===== src/rtl/led_pattern.sv =====
// LED pattern sequencer. Synchronises a slow tick from the clock divider and,
// on each rising edge, steps a blink/chase/binary/fill pattern on the LED bank.
// Ports: clk_in, rst_in (async, active-high), tick_in (async square wave),
//   mode_in (00 blink, 01 chase, 10 binary, 11 fill), pause_in, brightness_in,
//   leds_out (bit 0 = LED 0), step_out (one-cycle strobe per accepted step).
// Optional macro LED_PWM_EN: registered PWM brightness gating on leds_out.
module led_pattern #(
  parameter int LED_COUNT = 8,
  parameter int PWM_BITS  = 4
) (
  input  logic                 clk_in,
  input  logic                 rst_in,
  input  logic                 tick_in,
  input  logic [1:0]           mode_in,
  input  logic                 pause_in,
  input  logic [PWM_BITS-1:0]  brightness_in,
  output logic [LED_COUNT-1:0] leds_out,
  output logic                 step_out
);

  localparam int PW = $clog2(LED_COUNT);

  localparam logic [1:0] M_BLINK  = 2'b00;
  localparam logic [1:0] M_CHASE  = 2'b01;
  localparam logic [1:0] M_BINARY = 2'b10;
  localparam logic [1:0] M_FILL   = 2'b11;

  localparam logic [PW-1:0] POS_MAX = PW'(LED_COUNT - 1);
  localparam logic [PW-1:0] POS_MIN = '0;

  localparam logic [LED_COUNT-1:0] ONES = '1;
  localparam logic [LED_COUNT-1:0] ONE  = LED_COUNT'(1);

  logic                 r_s1, r_s2, r_s3;
  logic [1:0]           r_mode;
  logic [LED_COUNT-1:0] r_pat;
  logic [PW-1:0]        r_pos;
  logic                 r_dir_up;
  logic                 r_step;

  logic                 w_rise;
  logic                 w_step;
  logic [1:0]           w_mode_nxt;
  logic [LED_COUNT-1:0] w_pat_nxt;
  logic [PW-1:0]        w_pos_nxt;
  logic                 w_dir_nxt;

  // Chain resets high so a tick already high at release is not an edge.
  always_ff @(posedge clk_in or posedge rst_in) begin
    if (rst_in) begin
      r_s1 <= 1'b1;
      r_s2 <= 1'b1;
      r_s3 <= 1'b1;
    end else begin
      r_s1 <= tick_in;
      r_s2 <= r_s1;
      r_s3 <= r_s2;
    end
  end

  assign w_rise = r_s2 & ~r_s3;
  assign w_step = w_rise & ~pause_in;

  always_comb begin
    w_mode_nxt = r_mode;
    w_pat_nxt  = r_pat;
    w_pos_nxt  = r_pos;
    w_dir_nxt  = r_dir_up;
    if (mode_in != r_mode) begin
      // A mode change loads the entry pattern instead of advancing.
      w_mode_nxt = mode_in;
      w_pos_nxt  = '0;
      w_dir_nxt  = 1'b1;
      unique case (mode_in)
        M_BLINK:  w_pat_nxt = ONES;
        M_CHASE:  w_pat_nxt = ONE;
        M_BINARY: w_pat_nxt = '0;
        M_FILL:   w_pat_nxt = ONE;
      endcase
    end else begin
      unique case (r_mode)
        M_BLINK:  w_pat_nxt = ~r_pat;
        M_CHASE: begin
          if (r_dir_up) begin
            if (r_pos == POS_MAX) begin
              w_pos_nxt = r_pos - 1'b1;
              w_dir_nxt = 1'b0;
            end else begin
              w_pos_nxt = r_pos + 1'b1;
            end
          end else begin
            if (r_pos == POS_MIN) begin
              w_pos_nxt = r_pos + 1'b1;
              w_dir_nxt = 1'b1;
            end else begin
              w_pos_nxt = r_pos - 1'b1;
            end
          end
          w_pat_nxt = ONE << w_pos_nxt;
        end
        M_BINARY: w_pat_nxt = r_pat + ONE;
        M_FILL: begin
          if (r_pat == ONES) w_pat_nxt = '0;
          else               w_pat_nxt = (r_pat << 1) | ONE;
        end
      endcase
    end
  end

  always_ff @(posedge clk_in or posedge rst_in) begin
    if (rst_in) begin
      r_mode   <= M_BLINK;
      r_pat    <= '0;
      r_pos    <= '0;
      r_dir_up <= 1'b1;
      r_step   <= 1'b0;
    end else begin
      r_step <= w_step;
      if (w_step) begin
        r_mode   <= w_mode_nxt;
        r_pat    <= w_pat_nxt;
        r_pos    <= w_pos_nxt;
        r_dir_up <= w_dir_nxt;
      end
    end
  end

  assign step_out = r_step;

`ifdef LED_PWM_EN
  logic [PWM_BITS-1:0]  r_cnt;
  logic [LED_COUNT-1:0] r_leds;
  logic                 w_on;

  // All-ones brightness means 100% duty, not 15/16.
  assign w_on = (&brightness_in) | (r_cnt < brightness_in);

  always_ff @(posedge clk_in or posedge rst_in) begin
    if (rst_in) begin
      r_cnt  <= '0;
      r_leds <= '0;
    end else begin
      r_cnt  <= r_cnt + 1'b1;
      r_leds <= w_on ? r_pat : '0;
    end
  end

  assign leds_out = r_leds;
`else
  logic w_unused;
  assign w_unused = ^brightness_in;
  assign leds_out = r_pat;
`endif

endmodule


===== config.mk =====
export PLATFORM = ihp-sg13g2
export DESIGN_NAME = led_pattern
export DESIGN_NICKNAME = d
export VERILOG_FILES = /design/src/rtl/led_pattern.sv
export SDC_FILE = /design/constraint.sdc
export NUM_CORES = 1
export LEC_CHECK = 0
export BUFFER_PORTS_ARGS = -buffer_cell sg13g2_buf_2
export CORE_UTILIZATION = 55
export DETAILED_ROUTE_END_ITERATION = 8
export HOLD_SLACK_MARGIN = 0.1
export PLACE_DENSITY = 0.76
export SYNTH_ARGS = -nofsm -noshare
export SYNTH_HDL_FRONTEND = slang
export SYNTH_SLANG_ARGS = --single-unit

===== constraint.sdc =====
create_clock -name clk_in -period 1.3 [get_ports clk_in]
set_input_delay 0.13 -clock clk_in [delete_from_list [all_inputs] [get_ports clk_in]]
set_output_delay 0.13 -clock clk_in [all_outputs]
set_load 0.1 [all_outputs]

===== ihp-sg13g2_excerpts/config.mk =====
# Some lines of ihp-sg13g2/config.mk
# A value set with ?= is a default, which the design's own settings replace.
export DONT_USE_CELLS += \
sg13g2_lgcp_1 \
sg13g2_sighold \
sg13g2_slgcp_1 \
sg13g2_dfrbp_2
export MIN_ROUTING_LAYER    ?= Metal2
export MAX_ROUTING_LAYER    ?= Metal5

===== ihp-sg13g2_excerpts/tech.lef =====
# Some lines of ihp-sg13g2/lef/sg13g2_tech.lef
LAYER Metal1
  TYPE ROUTING ;
  DIRECTION HORIZONTAL ;
  PITCH 0.42 ;
  WIDTH 0.16 ;
END Metal1
LAYER Metal2
  TYPE ROUTING ;
  DIRECTION VERTICAL ;
  PITCH 0.48 ;
  WIDTH 0.20 ;
END Metal2
LAYER Metal3
  TYPE ROUTING ;
  DIRECTION HORIZONTAL ;
  PITCH 0.42 ;
  WIDTH 0.20 ;
END Metal3
LAYER Metal4
  TYPE ROUTING ;
  DIRECTION VERTICAL ;
  PITCH 0.48 ;
  WIDTH 0.20 ;
END Metal4
LAYER Metal5
  TYPE ROUTING ;
  DIRECTION HORIZONTAL ;
  PITCH 0.42 ;
  WIDTH 0.20 ;
END Metal5
# Some lines of ihp-sg13g2/lef/sg13g2_stdcell.lef
SITE CoreSite
  CLASS CORE ;
  SIZE 0.48 BY 3.78 ;
END CoreSite

===== ihp-sg13g2_excerpts/setRC.tcl =====
# Some lines of ihp-sg13g2/setRC.tcl
# Resistance in kohm and capacitance in pF, per um of wire. Final timing uses extracted values instead.
set_layer_rc -layer Metal2 -resistance 2.53519E-03 -capacitance 1.69121E-04
set_layer_rc -layer Metal3 -resistance 1.54329E-03 -capacitance 1.82832E-04
set_layer_rc -layer Metal4 -resistance 6.31424E-04 -capacitance 1.66454E-04
set_layer_rc -layer Metal5 -resistance 6.84051E-04 -capacitance 8.57431E-05
set_wire_rc -signal -resistance 2.07259E-03 -capacitance 1.73072E-04
set_wire_rc -clock -resistance 2.48603E-03 -capacitance 1.44812E-04

===== ihp-sg13g2_excerpts/cells.lib =====
/* Excerpt of the cell library that the flow read, with its values unchanged. It holds, for a
   selection of cell families, the type with the most instances after synthesis of the first run.
   Some cells of the worst setup path after synthesis of the first run are included. Delay tables
   are given for some arcs of that path. Everything else is left out. */
/* ihp-sg13g2/lib/sg13g2_stdcell_typ_1p20V_25C.lib */
library (sg13g2_stdcell_typ_1p20V_25C) {
  delay_model : table_lookup;
  capacitive_load_unit (1,pf);
  leakage_power_unit : "1pW";
  time_unit : "1ns";
  voltage_unit : "1V";
  nom_temperature : 25;
  nom_voltage : 1.2;
  operating_conditions (sg13g2_stdcell_typ_1p20V_25C) {
    process : 1;
    temperature : 25;
    voltage : 1.2;
  }
  lu_table_template (TIMING_DELAY_7x7ds1) {
    variable_1 : input_net_transition;
    variable_2 : total_output_net_capacitance;
  }
  cell (sg13g2_buf_8) {
    area : 23.5872;
    pin (X) {
      direction : "output";
      function : "A";
      timing () {
        related_pin : "A";
        timing_sense : positive_unate;
        timing_type : combinational;
        cell_rise (TIMING_DELAY_7x7ds1) {
          index_1 ("0.0186, 0.0966, 0.174, 0.3294, 0.6408, 1.263, 2.5074");
          index_2 ("0.001, 0.1872, 0.312, 0.5184, 0.864, 1.44, 2.4");
          values ( \
            "0.0558704, 0.128711, 0.172578, 0.244419, 0.365035, 0.565099, 0.898737", \
            "0.0936785, 0.167695, 0.211413, 0.283443, 0.403843, 0.604508, 0.938082", \
            "0.118276, 0.194256, 0.23788, 0.309986, 0.430223, 0.630608, 0.964049", \
            "0.153844, 0.234287, 0.277558, 0.348997, 0.468887, 0.668695, 1.00243", \
            "0.202884, 0.292883, 0.335451, 0.406911, 0.526009, 0.725633, 1.05896", \
            "0.269509, 0.377137, 0.419155, 0.489546, 0.608051, 0.806617, 1.13888", \
            "0.359444, 0.487487, 0.536873, 0.606497, 0.725066, 0.923544, 1.25452" \
          );
        }
      }
    }
    pin (A) {
      direction : "input";
      capacitance : 0.00856578;
    }
  }
  cell (sg13g2_dfrbpq_1) {
    area : 48.9888;
    cell_leakage_power : 510.516;
    pin (Q) {
      direction : "output";
      function : "IQ";
      timing () {
        related_pin : "CLK";
        timing_sense : non_unate;
        timing_type : rising_edge;
        cell_rise (TIMING_DELAY_7x7ds1) {
          index_1 ("0.0186, 0.0966, 0.174, 0.3294, 0.6408, 1.263, 2.5074");
          index_2 ("0.001, 0.0234, 0.039, 0.0648, 0.108, 0.18, 0.3");
          values ( \
            "0.156312, 0.221556, 0.264872, 0.336742, 0.456284, 0.655461, 0.98727", \
            "0.193883, 0.259702, 0.303134, 0.374646, 0.494267, 0.693571, 1.02603", \
            "0.219552, 0.28525, 0.328671, 0.400172, 0.519756, 0.718981, 1.05283", \
            "0.258003, 0.323679, 0.367198, 0.438686, 0.558207, 0.75734, 1.0894", \
            "0.313349, 0.378983, 0.422406, 0.494019, 0.613563, 0.812697, 1.14462", \
            "0.389671, 0.455303, 0.498808, 0.570266, 0.689911, 0.889149, 1.22102", \
            "0.492522, 0.55849, 0.601935, 0.673454, 0.793027, 0.992345, 1.32417" \
          );
        }
      }
    }
    pin (CLK) {
      direction : "input";
      capacitance : 0.00276968;
    }
    pin (D) {
      direction : "input";
      capacitance : 0.00141962;
    }
    pin (RESET_B) {
      direction : "input";
      capacitance : 0.00508666;
    }
    ff (IQ,IQN) {
      clear : "RESET_B'";
      clocked_on : "CLK";
      next_state : "D";
    }
  }
  cell (sg13g2_inv_1) {
    area : 5.4432;
    cell_leakage_power : 63.0032;
    pin (Y) {
      direction : "output";
      function : "!(A)";
    }
    pin (A) {
      direction : "input";
      capacitance : 0.00286745;
    }
  }
  cell (sg13g2_nand2_1) {
    area : 7.2576;
    cell_leakage_power : 81.2456;
    pin (Y) {
      direction : "output";
      function : "!(A*B)";
    }
    pin (A) {
      direction : "input";
      capacitance : 0.00288593;
    }
    pin (B) {
      direction : "input";
      capacitance : 0.00297812;
    }
  }
  cell (sg13g2_nor4_2) {
    area : 21.7728;
    pin (Y) {
      direction : "output";
      function : "!(A+B+C+D)";
      timing () {
        related_pin : "A";
        timing_sense : negative_unate;
        timing_type : combinational;
        cell_rise (TIMING_DELAY_7x7ds1) {
          index_1 ("0.0186, 0.0966, 0.174, 0.3294, 0.6408, 1.263, 2.5074");
          index_2 ("0.001, 0.0468, 0.078, 0.1296, 0.216, 0.36, 0.6");
          values ( \
            "0.111204, 0.386114, 0.570494, 0.875226, 1.38517, 2.23498, 3.65122", \
            "0.13666, 0.41212, 0.597162, 0.9026, 1.41326, 2.26325, 3.67965", \
            "0.153314, 0.431654, 0.616906, 0.92241, 1.43355, 2.28362, 3.69974", \
            "0.175937, 0.465974, 0.651832, 0.95763, 1.47227, 2.31937, 3.73643", \
            "0.202236, 0.523651, 0.715443, 1.02435, 1.53574, 2.3867, 3.80406", \
            "0.226634, 0.61119, 0.819002, 1.14323, 1.66535, 2.51877, 3.93516", \
            "0.251214, 0.738489, 0.981652, 1.3404, 1.89618, 2.77534, 4.20275" \
          );
        }
      }
    }
    pin (A) {
      direction : "input";
      capacitance : 0.00575888;
    }
    pin (B) {
      direction : "input";
      capacitance : 0.00571716;
    }
    pin (C) {
      direction : "input";
      capacitance : 0.00567206;
    }
    pin (D) {
      direction : "input";
      capacitance : 0.00553397;
    }
  }
}

**Yosys cells after proc, flatten, opt, wreduce, memory -nomap -nowiden**

Cells that the tools add are included.

- Register bits: 18
- Output and inout port bits: 9
- Logic and storage cells: 49

- Add/sub/neg operators: 3
- Eq/ne operators: 9
- Shift-type cells: 1
- Muxes and demuxes: 16
- Bitwise logic cells: 5
- Reduce and logical (&&, ||, !) cells: 7

Operator list:

| cell | number |
|---|---|
| $pmux W8 S4 | 1 |
| $pmux W8 S3 | 1 |
| $mux W3 | 7 |
| $mux W8 | 2 |
| $add A8 B1 Y8 const B | 1 |
| $eq A2 B2 Y1 const B | 4 |
| $eq A8 B8 Y1 const B | 1 |
| $not A8 Y8 | 1 |
| $shl A1 B3 Y8 const A | 1 |
| $mux W1 | 5 |
| $eq A2 B1 Y1 const B | 2 |
| $logic_not A2 Y1 | 2 |
| $reduce_and A2 Y1 | 2 |
| $add A3 B1 Y3 const B | 1 |
| $eq A3 B3 Y1 const B | 1 |
| $logic_not A3 Y1 | 1 |
| $sub A3 B1 Y3 const B | 1 |
| $and A1 B1 Y1 | 2 |
| $ne A2 B2 Y1 | 1 |
| $not A1 Y1 | 2 |
| $reduce_bool A2 Y1 | 1 |
| $reduce_or A2 Y1 | 1 |

**Logic depth before layout (Yosys ltp)**

Gate-level depths: netlist of the first run.

- Depth in word-level cells: 8
- Gate-level depth with buffers: 7
- Mapped depth without buffers: 6

**Worst setup path before layout of the first run**

OpenSTA, ideal clock, no wires.

- Path type: reg2reg
- Start: register r_pat[1] (netlist: leds_out[1])
- End: register r_pat[0] (netlist: leds_out[0])
- Data arrival time: 1.238 ns
- Setup slack: -0.065 ns
- Stages on the path, launching flop included: 7
- Path buffers: 1
- Period minus slack after synthesis: 1.365 ns
- Cells stage by stage: dfrbpq_1 -> and4_1 -> buf_8 -> a21oi_2 -> nor4_2 -> a21oi_1 -> mux2_1

- Word-level cells in the longest chain between the ends: 4

RTL lines:

| element | RTL line | text |
|---|---|---|
| start, declared | 36 | `logic [LED_COUNT-1:0] r_pat;` |
| start signal, assigned | 121 | `r_pat <= w_pat_nxt;` |
| $eq A8 B8 Y1 | 103 | `if (r_pat == ONES) w_pat_nxt = '0;` |
| $mux W8 | 103 |  |
| $pmux W8 S4 | 81 | `unique case (r_mode)` |
| $mux W8 | 69 | `if (mode_in != r_mode) begin` |

No other way between the ends.
A chain may end at the register's enable or synchronous reset.

**Worst setup path in the final report of the first run**

- Start: register r_mode[0]
- End: register r_pat[5] (netlist: leds_out[5])

- Word-level cells in the longest chain between the ends: 3
- Elaborated cells on any way between the ends: 7

RTL lines:

| element | RTL line | text |
|---|---|---|
| start, declared | 35 | `logic [1:0] r_mode;` |
| start signal, assigned | 120 | `r_mode <= w_mode_nxt;` |
| $eq A2 B2 Y1 (tied with other cells) | 81 |  |
| $pmux W8 S4 | 81 |  |
| $mux W8 (*) | 69 |  |

Mark *: on every way between the ends. The rest lies on a longest branch, timed or not.

**Cells and area after synthesis of the first run, for the excerpt's cell types**

Cells by type:

| cell | number | area of all instances (µm²) |
|---|---|---|
| dfrbpq_1 | 18 | 881.8 |
| nand2_1 | 15 | 108.9 |
| inv_1 | 14 | 76.2 |
| buf_8 | 2 | 47.2 |
| nor4_2 | 1 | 21.8 |
| other types (26) | 92 | 1012.2 |
| all cells | 142 | 2148.0 |

**Worst setup path after synthesis of the first run, arc by arc**

OpenSTA, ideal clock, no wires.

- Path type: reg2reg
- Clock arrival at the launching flip-flop: 0.0000 ns

Arc by arc:

| cell | arc | edge in and out | input slew (ns) | fanout | load (pF) | cell delay (ns) |
|---|---|---|---|---|---|---|
| dfrbpq_1 | CLK->Q | rise->rise | 0.0000 | 7 | 0.1202 | 0.4811 |
| and4_1 | C->X | rise->rise | 0.4916 | 1 | 0.0087 | 0.2771 |
| buf_8 | A->X | rise->rise | 0.0708 | 5 | 0.0186 | 0.0881 |
| a21oi_2 | A1->Y | rise->fall | 0.0252 | 7 | 0.0235 | 0.0870 |
| nor4_2 | A->Y | fall->rise | 0.0895 | 1 | 0.0030 | 0.1461 |
| a21oi_1 | B1->Y | rise->fall | 0.0934 | 1 | 0.0028 | 0.0494 |
| mux2_1 | A1->X | fall->fall | 0.0450 | 1 | 0.0014 | 0.1091 |

- Data arrival time: 1.2379 ns
- Data required time: 1.1732 ns
- Setup slack: -0.0647 ns

==> impl.org, run 1 <==
** Worst setup path
- Family with the most delay on the worst path :: simple AND/OR/NAND/NOR gates
- The worst setup path is of the reg -> reg kind.
- Number of buffer and inverter instances along the worst setup path :: 0
- Cell mode on critical path :: a221oi_1
- For this design, the slowest cell found on the critical path is dfrbpq_1.
- STA classifies the critical path endpoint as a flop.
- On the worst path, the slowest cell contributes a delay of 0.32 ns.
- Worst-path maximum fanout :: 8
- Arrival time at the worst endpoint :: 1.21 ns
- Data on the critical path is required at its endpoint by 1.33 ns.
- Cell Chain, Critical Path :: nand2b_2 -> nor2_1 -> a221oi_1 -> and2_1 -> a221oi_1
- The worst setup path is launched from a flop.

** Placed design
- Placer Congestion :: 0.450
- Number of I/O port buffers :: 14
- Detailed placement ended at an HPWL of 2910 µm.

** Finish
- Share of the core filled with cells in the final layout :: 0.619
- In the final design database the tool counted 175 nets.
- Summing all flip-flop and latch instances after layout gives 889 µm².
- Number of diodes added for antenna fixing :: 0
- Share of layout cells above drive strength 1 :: 0.181
- Multi-input logic area :: 1070 µm²
- After filler insertion, the fill cell instance count of the layout stands at 207.
- From synthesis to final layout, the design area changed by 7.94%.

** GRT
- For this run the aggregate overflow at the end of global routing stands at 0.
- Entering global routing, the biggest net connects 9 pins.
- The number of antenna violations at the first check in global routing came to 0.
- The via count of the first global-routing pass came to 1088.
- The first global-routing pass estimated 6500 µm of wire.
- In the global route stage, overall resource usage came out at 0.0616.

** Clock network
- For this design, the sink count on the clock tree is 18.
- Clock tree synthesis inserted a total of 5 buffers.
- Clock-pin slew on the worst setup and hold paths :: 0.06 ns
- In this run the deepest clock path goes through 2 buffers.
- Post-CTS setup buffer count :: 0
- Number of instances resized during post-cts repair :: 0
- # H-tree levels :: 2
- Clock tree from TritonCTS :: built
- Clock latency at the later pin of the worst-skew pair :: 0.18 ns
- Root buffer selected by CTS :: buf_2

** Yosys
- Top cells by area in the synthesized netlist :: dfrbpq_1 (41%), a221oi_1 (7.4%), o21ai_1 (5.5%)
- Post-synthesis net count :: 152
- Synth area leader :: dfrbpq_1
- Number of distinct standard cells referenced by the synthesized netlist :: 31
- After synthesis the cells add up to 2150 µm².
- Avg Synthesized Cell Area :: 15.1 µm²
- Total of warnings raised by yosys :: 1
- Of the post-synthesis cell area, the dominant cell type holds 0.411.
- The share of the Yosys chip area taken by registers is 0.411.
- Gate count of the mapped netlist :: 142
- The synthesized design contains 18 register bits.

** Detailed routing
- Before antenna repair, the detailed router went through 4 iterations.
- Vias per inst :: 6.84
- Drt initial violations :: 240
- Total via count after detailed routing :: 1135
- Antenna-violating nets left :: 0
- Routed Metal4 length :: 177 µm
- Average wire per cell in the routed design :: 23.3 µm
- Wires add up to 3870 µm.
- After detailed routing, the wire length on Metal2 is 2170 µm.
- After detailed routing, the number of remaining DRC violations is 0.
- DR WL Metal3 :: 1530 µm

** Timing
- Hold WS :: 0.142 ns
- The worst path needs 1.17 ns of the cycle, external delays included.
- Least-Margin Pin Slew :: 0.225 ns
- Number of endpoints with negative hold slack in the final report :: 0
- RSZ-0062 raised after global routing :: false
- Number of max-fanout violations in the final report :: 0
- Worst relative slew slack :: 0.910
- The number of pins with negative max-slew slack in the final report is 0.
- Final critical-path share of the clock period :: 0.904
- Setup TNS after final layout :: 0 ns
- Final Skew :: 0.00562 ns
- Max Freq :: 851 MHz
- Setup violations remaining at the end of the flow were counted as 0.

** Run status
- The flow ran to the end, and the final reports show no timing, DRC or antenna violations.

** Run
- Max-capacitance violation count :: 0

** Floorplan
- Well Taps :: 0
- Die Area :: 9510 µm²
- Row generation in the floorplan step produced 16 rows.
- Starting density of the core :: 0.574
- The die is 97.5 µm tall.
- Die width :: 97.5 µm
- The core region is 3740 µm².
- Total I/O pin count :: 19

** Power and ir drop
- Dividing total power by cell area gives a power density of 773 nW/µm².
- Total design power :: 1.79 mW
- IR Drop Worst-Case VDD :: 0.00470 V
- Leakage :: 98.0 nW

** Hold path
- Hold crit path type :: in -> reg
[logic make-up after synthesis]
| kind of cell | count (synthesis) | synth area share |
|---|---|---|
| XOR/XNOR | 7 | 0.0473 |
| multiplexers | 3 | 0.0253 |
| flip-flops | 18 | 0.411 |
| AO/OA/AOI/OAI | 39 | 0.202 |
| AND/OR/NAND/NOR | 51 | 0.222 |
| buffers and inverters | 24 | 0.0929 |
[cells in the mapped netlist (all sizes together)]
master  number
and2         3
a21oi        8
or3          1
inv         16
nor2b        3
nor3         3
nor2         9
xnor2        7
o21ai       13
a21o         1
a221oi      11
nand3b       2
nand4        3
nand2       16
a22oi        6
nand3        2
nor4         3
mux2         3
nand2b       4
buf          8
and4         2
dfrbpq      18
[layout by cell type (no fill, tap or decap), drive strengths merged]
master,count
nor2,9
nand2,16
and2,3
a221oi,11
nor4,3
nor2b,3
dfrbpq,18
nand2b,4
a21o,1
a21oi,8
nand3,2
nor3,3
nand3b,2
or3,1
buf,29
a22oi,6
xnor2,7
dlygate4sd3,1
and4,2
inv,18
nand4,3
o21ai,13
mux2,3
[worst reg2reg max path: stages (launching register included)]
cell and delay, ns:
dfrbpq_1 0.32, nand2b_2 0.15, nor2_1 0.15, a221oi_1 0.13
and2_1 0.17, a221oi_1 0.12
[stage by stage]
stage	setup WS, ns	cell area [µm²]	cells
2_1_floorplan	0.000755	2160	142
5_1_grt	0.0282	2320	166
3_3_place_gp	0.195	2240	157
4_1_cts	0.149	2320	166
3_5_place_dp	0.172	2240	157
6_report	0.125	2320	166
[flip-flops by register name, summed over array words and instances, names as in the netlist]
| signal | cells |
|---|---|
| leds_out | 8 |
| r_dir_up | 1 |
| r_mode | 2 |
| r_pos | 3 |
| r_s1 | 1 |
| r_s2 | 1 |
| r_s3 | 1 |
| step_out | 1 |
[power by group]
part | internal (mW) | switching, mW | total, mW
Clock | 0.0897 | 0.122 | 0.212
Combinational | 0.171 | 0.451 | 0.622
Sequential | 0.868 | 0.0918 | 0.960
[path summary, 6_finish.rpt]
| kind | from | to | slack, ns | depth (start not counted) |
|---|---|---|---|---|
| max in group asynchronous | rst_in | leds_out[2] | 0.81 | 3 |
| min in group asynchronous | rst_in | step_out | 0.19 | 2 |
| worst min-delay path | mode_in[1] | r_mode[1] | 0.14 | 3 |
| worst min register to register | r_s1 | r_s2 | 0.20 | 0 |
| worst max register to register | r_mode[0] | leds_out[5] | 0.13 | 5 |
| worst max-delay path | r_mode[0] | leds_out[5] | 0.13 | 5 |
[routing by layer]
layer / vias up / part of all wire / track usage
Metal3: 50 / 0.39 / 0.0816
Metal4: 0 / 0.046 / 0
Metal1: 564 / - / -
Metal2: 521 / 0.56 / 0.178
Metal5: - / 0 / 0
[layout make-up]
cell class | count | share of cell area
inverter | 16 | 0.0391
clock buffer | 6 | 0.0227
timing repair buffer | 24 | 0.0900
multi-input combinational | 100 | 0.460
clock inverter | 2 | 0.00469
sequential | 18 | 0.383
[repair_timing]
item | in CTS | in global routing
endpoints found under the setup margin | 0 | 0
hold endpoints to repair | 1 | 0
hold buffers | 1 | 0
Power figures use the tool's default switching activity.
==> run 2: changes to the inputs <==
PLACE_DENSITY = 0.78   (was 0.76)
clock period = 1.16 ns   (was 1.3 ns; I/O delays follow)
==> run 2 against run 1 <==
Against the previous run: non-clock buffer count up 9; wire length up 1.8%; critical path depth unchanged; critical endpoint is now leds_out[6].
==> impl.org, run 2 (same netlist as run 1, synthesis figures left out) <==
** Run status
- The run finished with clean final reports.

** Hold path
- The startpoint identified for the worst hold timing path is mode_in[0].
- The number of stages on the worst hold path is 3 (unchanged).
- The worst hold path terminates at r_mode[0].
- Hold crit path type :: in -> reg

** Timing
- Final Skew :: 0.0105 ns (+0.00487 ns)
- Setup repair after global routing left no endpoint under its margin.
- The setup violation total in the final timing report is 0 (unchanged).
- Period minus WS final :: 1.08 ns (-0.0915 ns)
- Number of endpoints with negative hold slack in the final report :: 0 (unchanged)
- Pins over their slew limit :: 0 (unchanged)
- The maximum clock rate is 923 MHz (+8.4%).
- Final critical-path share of the clock period :: 0.934 (+0.0302)
- The worst relative slew slack was 0.914 (+0.00365).
- Least-Margin Pin Slew :: 0.215 ns (-0.00915 ns)
- The max-fanout violation count was 0 (unchanged).

** Worst setup path
- Reg2Reg Capture Point :: leds_out[6]
- The worst setup path is captured at a flop.
- The maximum fanout along the worst path was 7 (-1).
- Sort of element at the start of the critical path :: flop
- Startpoint of the lowest-slack register-to-register path :: leds_out[1]
- The register-to-register setup slack was 0.08 ns (-0.05 ns).
- The critical path is of the reg -> reg type.
- The data required time of the critical path came to 1.22 ns (-0.11 ns).
- The worst-case reg-to-reg path depth was 5 (unchanged).
- The critical path data arrival time came to 1.15 ns (-0.06 ns).

** Floorplan
- The total I/O pin count is 19 (unchanged).
- Well Taps :: 0 (unchanged)
- Die height :: 97.5 µm (unchanged)
- CORE AREA :: 3740 µm² (unchanged)
- The starting density of the core is 0.574 (unchanged).
- The number of core rows came to 16 (unchanged).
- The die boundary width was 97.5 µm (unchanged).
- Die Area :: 9510 µm² (unchanged)

** Finish
- Final instance area :: 2410 µm² (+3.9%)
- Most frequent standard cell in the layout excluding fill and tap cells :: buf_2
- FF/Latch Area :: 896 µm² (+0.82%)
- Final non-filler cell total :: 175 (+5.4%)
- Share of layout cells above drive strength 1 :: 0.206 (+0.0250)
- Nets :: 184 (+5.1%)
- Max reg flops :: 8 (unchanged)
- The number of inserted filler cells in the final layout was 206 (-0.48%).
- In the layout the commonest cells are buf_2 (19), buf_1 (18), inv_1 (16).
- Area delta synth->final :: 12.2%
- Multi-input logic area :: 1070 µm² (+0.17%)
- The total inserted antenna cells is 0 (unchanged).

** Detailed routing
- Average wire per cell in the routed design :: 22.5 µm (-3.4%)
- Final WL :: 3940 µm (+1.8%)
- Pre-Repair DR Iteration Count :: 5 (+1)
- Vias per inst :: 6.59 (-3.6%)
- The number of remaining DRC errors was 0 (unchanged).
- The highest layer touched by signal routing is Metal4.
- Antenna-violating nets left :: 0 (unchanged)
- The wire length on Metal4 was 303 µm (+71%).
- The DRC marker count from the first detailed-route iteration came to 137 (-43%).
- The post-route Metal2 wirelength is 2120 µm (-2.1%).
- DR WL Metal3 :: 1520 µm (-0.66%)
- The routed via count is 1154 (+1.7%).

** Clock network
- The number of buffers inserted during clock tree synthesis came to 5 (unchanged).
- The TritonCTS sink count was 18 (unchanged).
- TritonCTS built the clock tree.
- Largest buffer count on any clock path :: 2 (unchanged)
- The insertion delay to the later sink of the worst-skew pair was 0.19 ns (about the same).
- Root buffer selected by CTS :: buf_2
- Clock-pin slew on the worst setup and hold paths :: 0.06 ns (about the same)
- The level count of the clock H-tree came to 2 (unchanged).

** Power and ir drop
- The switching power as a share of total power is 0.367 (-0.00370).
- Part of the power in combinational logic :: 0.354 (+0.007)
- The internal power was 1.29 mW (+14%).
- Share of power burned in registers :: 0.528 (-0.007)
- The worst vdd rail ir drop was 0.00548 V (+17%).
- The clock network power share was 0.118 (about the same).
- Sw power :: 0.748 mW (+13%)
- The leakage power is 93.6 nW (-4.5%).
- Pwr Density :: 846 nW/µm² (+9.5%)

** GRT
- Initial antenna violation count :: 0 (unchanged)
- Global-route wire length before repair :: 6780 µm (+4.3%)
- The via count of the first global-routing pass came to 1119 (+2.8%).
- Overall global routing resource usage :: 0.0644 (+0.00282)
- Grt total ovfl :: 0 (unchanged)
- Pin count of the biggest net entering global routing :: 9 (unchanged)

** Placed design
- Placer Congestion :: 0.451 (+0.33%)
- The cell count after placement was 163 (+3.8%).
- Post-DP Area :: 2310 µm² (+3.0%)
- Detailed Place HPWL :: 3100 µm (+6.6%)
- Number of I/O port buffers :: 14 (unchanged)

** Run
- The number of violations of the max-capacitance limit is 0 (unchanged).
[run 2: cell count changes in the layout (fill, tap and decap cells not counted)]
| cell | change |
|---|---|
| and4_1 | -1 |
| and4_2 | +1 |
| buf_1 | +8 |
| buf_8 | +1 |
| dfrbpq_1 | -4 |
| dfrbpq_2 | +4 |
[run 2: layer usage]
metal   vias to the layer above  global-route usage
Metal5                        -                   0
Metal4                        0                   0
Metal3                       58              0.0847
Metal2                      511               0.187
Metal1                      585                   -
[run 2: timing repair]
item | CTS | global route
setup buffers | 0 | 3
setup endpoints to repair | 0 | 2
gates resized for setup | 0 | 1
hold buffers | 1 | 0
hold endpoints to repair | 1 | 0
[run 2: how the worst max path moves through the flow]
stage	end	from	slack [ns]
after floorplan	leds_out[0]	leds_out[1]	-0.005
after global placement	leds_out[0]	leds_out[1]	0.11
after detailed placement	leds_out[4]	leds_out[1]	0.08
after CTS	leds_out[4]	leds_out[1]	0.06
after global routing	leds_out[3]	r_pos[1]	0.01
final	leds_out[6]	leds_out[1]	0.08
[run 2: final cells by class]
class | count | share of cell area
clock buffers | 6 | 0.0218
clock inverters | 2 | 0.00452
inverters | 16 | 0.0377
multi-input cells | 100 | 0.444
flip-flops and latches | 18 | 0.372
repair buffers | 33 | 0.120
[run 2: critical path, stage by stage (launching register included)]
cell	delay [ns]
dfrbpq_2	0.24
and4_2	0.24
a21oi_2	0.13
buf_1	0.10
a221oi_1	0.15
a221oi_1	0.10
[run 2: through the flow]
stage | util | power [mW] | hold slack (ns) | setup TNS (ns) | setup slack, ns
detailed placement | 0.616 | 1.80 | 0.187 | 0 | 0.0830
global route | 0.643 | 2.15 | 0.104 | 0 | 0.0130
floorplan | - | 1.66 | 0.167 | -0.00452 | -0.00452
finish | 0.643 | 2.04 | 0.125 | 0 | 0.0767
global placement | 0.616 | 1.78 | 0.185 | 0 | 0.106
CTS | 0.637 | 2.04 | 0.116 | 0 | 0.0634
[run 2: power groups by stage]
| stage | Sequential, mW | Combinational (mW) | Clock [mW] |
|---|---|---|---|
| finish | 1.08 | 0.722 | 0.240 |
| global route | 1.09 | 0.780 | 0.280 |
| CTS | 1.08 | 0.716 | 0.247 |
| detailed placement | 1.09 | 0.712 | 0 |
| global placement | 1.09 | 0.697 | 0 |
| floorplan | 1.35 | 0.306 | 0 |
==> run 3: changes to the inputs <==
CORE_UTILIZATION = 51   (was 55)
MAX_ROUTING_LAYER = Metal4   (was unset)
PLACE_DENSITY = 0.76   (was 0.78)
clock period = 0.95 ns   (was 1.16 ns; I/O delays follow)
==> run 3 against run 2 <==
Against the previous run: the flow now finishes with violations (negative setup slack); global-route usage rose by 3.3 points; power rose by 30%; largest power group unchanged; sequential cell count did not move; clock power rose by 25%; largest cell class unchanged; final cell count rose by 16%; combinational power rose by 51%.
==> impl.org, run 3 (same netlist as run 1, synthesis figures left out) <==
** GRT
- Pin count of the biggest net entering global routing :: 9 (unchanged)
- The sum of overflow across all layers after global routing came to 0 (unchanged).
- Global-route wire length before repair :: 7450 µm (+9.9%)
- The total track usage came to 0.0970 (+0.0327).
- Vias in the first global route :: 1199 (+7.1%)
- Initial antenna violation count :: 0 (unchanged)

** Worst setup path
- Family with the most delay on the worst path :: compound AO/OA/AOI/OAI gates
- The maximum cell stage delay along the critical path was 0.21 ns (-0.03 ns).
- Sort of element at the start of the critical path :: flop
- Cell with the largest stage delay on the worst path :: and4_2
- Worst-path maximum fanout :: 5 (-2)
- The worst path buffer plus inverter count is 2 (+1).
- The signal on the critical path passes through and4_2 -> buf_1 -> a21oi_2 -> buf_2 -> a22oi_1 -> a221oi_1.
- The data required time of the critical path was 1.02 ns (-0.20 ns).
- The critical path data arrival time is 1.08 ns (-0.07 ns).
- Startpoint-to-endpoint class of the critical path :: reg -> reg
- The worst setup path is captured at a flop.

** Floorplan
- The well tap count is 0 (unchanged).
- The die boundary height came to 99.9 µm (+2.5%).
- The die boundary width is 99.9 µm (+2.5%).
- The number of core rows is 16 (unchanged).
- CORE AREA :: 3890 µm² (+3.9%)
- The starting density of the core was 0.552 (-0.0214).
- Die Area :: 9980 µm² (+5.0%)
- The total I/O pin count is 19 (unchanged).

** Finish
- Max reg flops :: 8 (unchanged)
- In the layout the commonest cells are buf_1 (31), buf_2 (28), inv_1 (15), nand2_1 (15), o21ai_1 (13).
- The fraction of layout cells with a size suffix above 1 came to 0.286 (+0.0800).
- Most frequent standard cell in the layout excluding fill and tap cells :: buf_1
- Compared with the post-synthesis result, the final layout area differs by 26.9%.
- The number of nets in the layout was 212 (+15%).
- Number of diodes added for antenna fixing :: 0 (unchanged)

** Clock network
- Root buffer selected by CTS :: buf_2
- The TritonCTS sink count came to 18 (unchanged).
- The number of buffers inserted during clock tree synthesis came to 5 (unchanged).
- TritonCTS built the clock tree.
- The deepest clock path buffer count is 2 (unchanged).
- Clock-pin slew on the worst setup and hold paths :: 0.06 ns (about the same)
- The level count of the clock H-tree came to 2 (unchanged).
- Clock latency at the later pin of the worst-skew pair :: 0.20 ns (about the same)

** Timing
- The final worst slack was -0.0659 ns (-0.143 ns).
- RSZ-0062 raised after global routing :: true
- Least-Margin Pin Slew :: 0.219 ns (+0.00344 ns)
- Worst relative slew slack :: 0.913 (-0.00137)
- The clock skew is 0.0146 ns (+0.00413 ns).
- The setup TNS came to -0.494 ns (-0.494 ns).
- Number of max-fanout violations in the final report :: 0 (unchanged)
- The post-route minimum period was 1.02 ns (-0.0675 ns).
- The share of the clock period used by the worst path was 1.07 (+0.135).
- Number of endpoints with negative hold slack in the final report :: 0 (unchanged)
- The maximum clock rate was 984 MHz (+6.6%).
- The setup violation total in the final timing report is 10 (+10).
- Pins over their slew limit :: 0 (unchanged)

** Detailed routing
- The DRC marker count from the first detailed-route iteration was 180 (+31%).
- The routed wire length per instance was 23.0 µm (+1.9%).
- Pre-Repair DR Iteration Count :: 4 (-1)
- The overall routed net length was 4660 µm (+18%).
- The number of remaining DRC errors came to 0 (unchanged).
- Total via count after detailed routing :: 1334 (+16%)
- Antenna-violating nets left :: 0 (unchanged)
- The number of vias per cell was 6.57 (-0.35%).

** Power and ir drop
- Pwr Density :: 973 nW/µm² (+15%)
- The clock network power share was 0.113 (-0.005).
- Part of the power in combinational logic :: 0.410 (+0.056)
- IR Drop Worst-Case VDD :: 0.00527 V (-3.9%)
- Cell-internal power :: 1.68 mW (+30%)
- Leakage :: 91.0 nW (-2.8%)
- The reported net switching power came to 0.969 mW (+30%).
- Share of power burned in registers :: 0.477 (-0.051)
- The switching power as a share of total power came to 0.366 (-0.00128).

** Placed design
- Pre-CTS setup slack :: -0.0845 ns (-0.168 ns)
- Detailed Place HPWL :: 3370 µm (+8.6%)
- Number of I/O port buffers :: 14 (unchanged)
- The final weighted congestion of routability-driven global placement was 0.553 (+23%).

** Run status
- The final reports fail on negative setup slack.
- The flow ran to the end, but the final reports show violations.

** Run
- Max-capacitance violation count :: 0 (unchanged)

** Hold path
- Hold crit path type :: reg -> reg
run 3: metrics by stage:
step	std cells	util	power, mW	hold slack [ns]	cell area (µm²)
finish	203	0.701	2.65	0.199	2730
global route	203	0.701	2.77	0.206	2730
CTS	198	0.677	2.61	0.199	2630
detailed placement	183	0.632	2.28	0.184	2460
global placement	183	0.632	2.25	0.186	2460
floorplan	142	-	2.02	0.146	2160
run 3: power by group through the flow:
stage          sequential (mW)  combinational, mW  clock (mW)
6_report                  1.27               1.09       0.300
5_1_grt                   1.28               1.15       0.344
4_1_cts                   1.26               1.04       0.310
3_5_place_dp              1.28               1.00           0
3_3_place_gp              1.27              0.980           0
2_1_floorplan             1.65              0.375           0
run 3: timing repair:
item	CTS	global route
endpoints found under the hold margin	3	0
setup buffers	4	5
pin swaps	14	16
setup endpoints to repair	12	15
gates resized for setup	10	13
hold buffers	3	0
run 3: area by class of cell:
class	count	area, µm²
Clock inverter	2	10.9
Timing Repair Buffer	61	575
Multi-Input combinational cell	100	1090
Fill cell	190	1160
Sequential cell	18	902
Clock buffer	6	52.6
Inverter	16	96.2
run 3: final timing paths:
check / start / endpoint / slack, ns / depth (start not counted)
max: leds_out[2] / leds_out[2] / -0.07 / 6
min: r_s1 / r_s2 / 0.20 / 0
max reg2reg: leds_out[2] / leds_out[2] / -0.07 / 6
min reg2reg: r_s1 / r_s2 / 0.20 / 0
max in group asynchronous: rst_in / leds_out[7] / 0.46 / 3
min in group asynchronous: rst_in / step_out / 0.24 / 2
run 3: layer usage:
| layer | routed length (µm) | part of all wire | track usage | vias to the layer above |
|---|---|---|---|---|
| Metal1 | - | - | - | 640 |
| Metal2 | 2570 | 0.55 | 0.202 | 614 |
| Metal3 | 1720 | 0.37 | 0.0901 | 80 |
| Metal4 | 372 | 0.080 | 0.00150 | 0 |
| Metal5 | 0 | 0 | - | - |
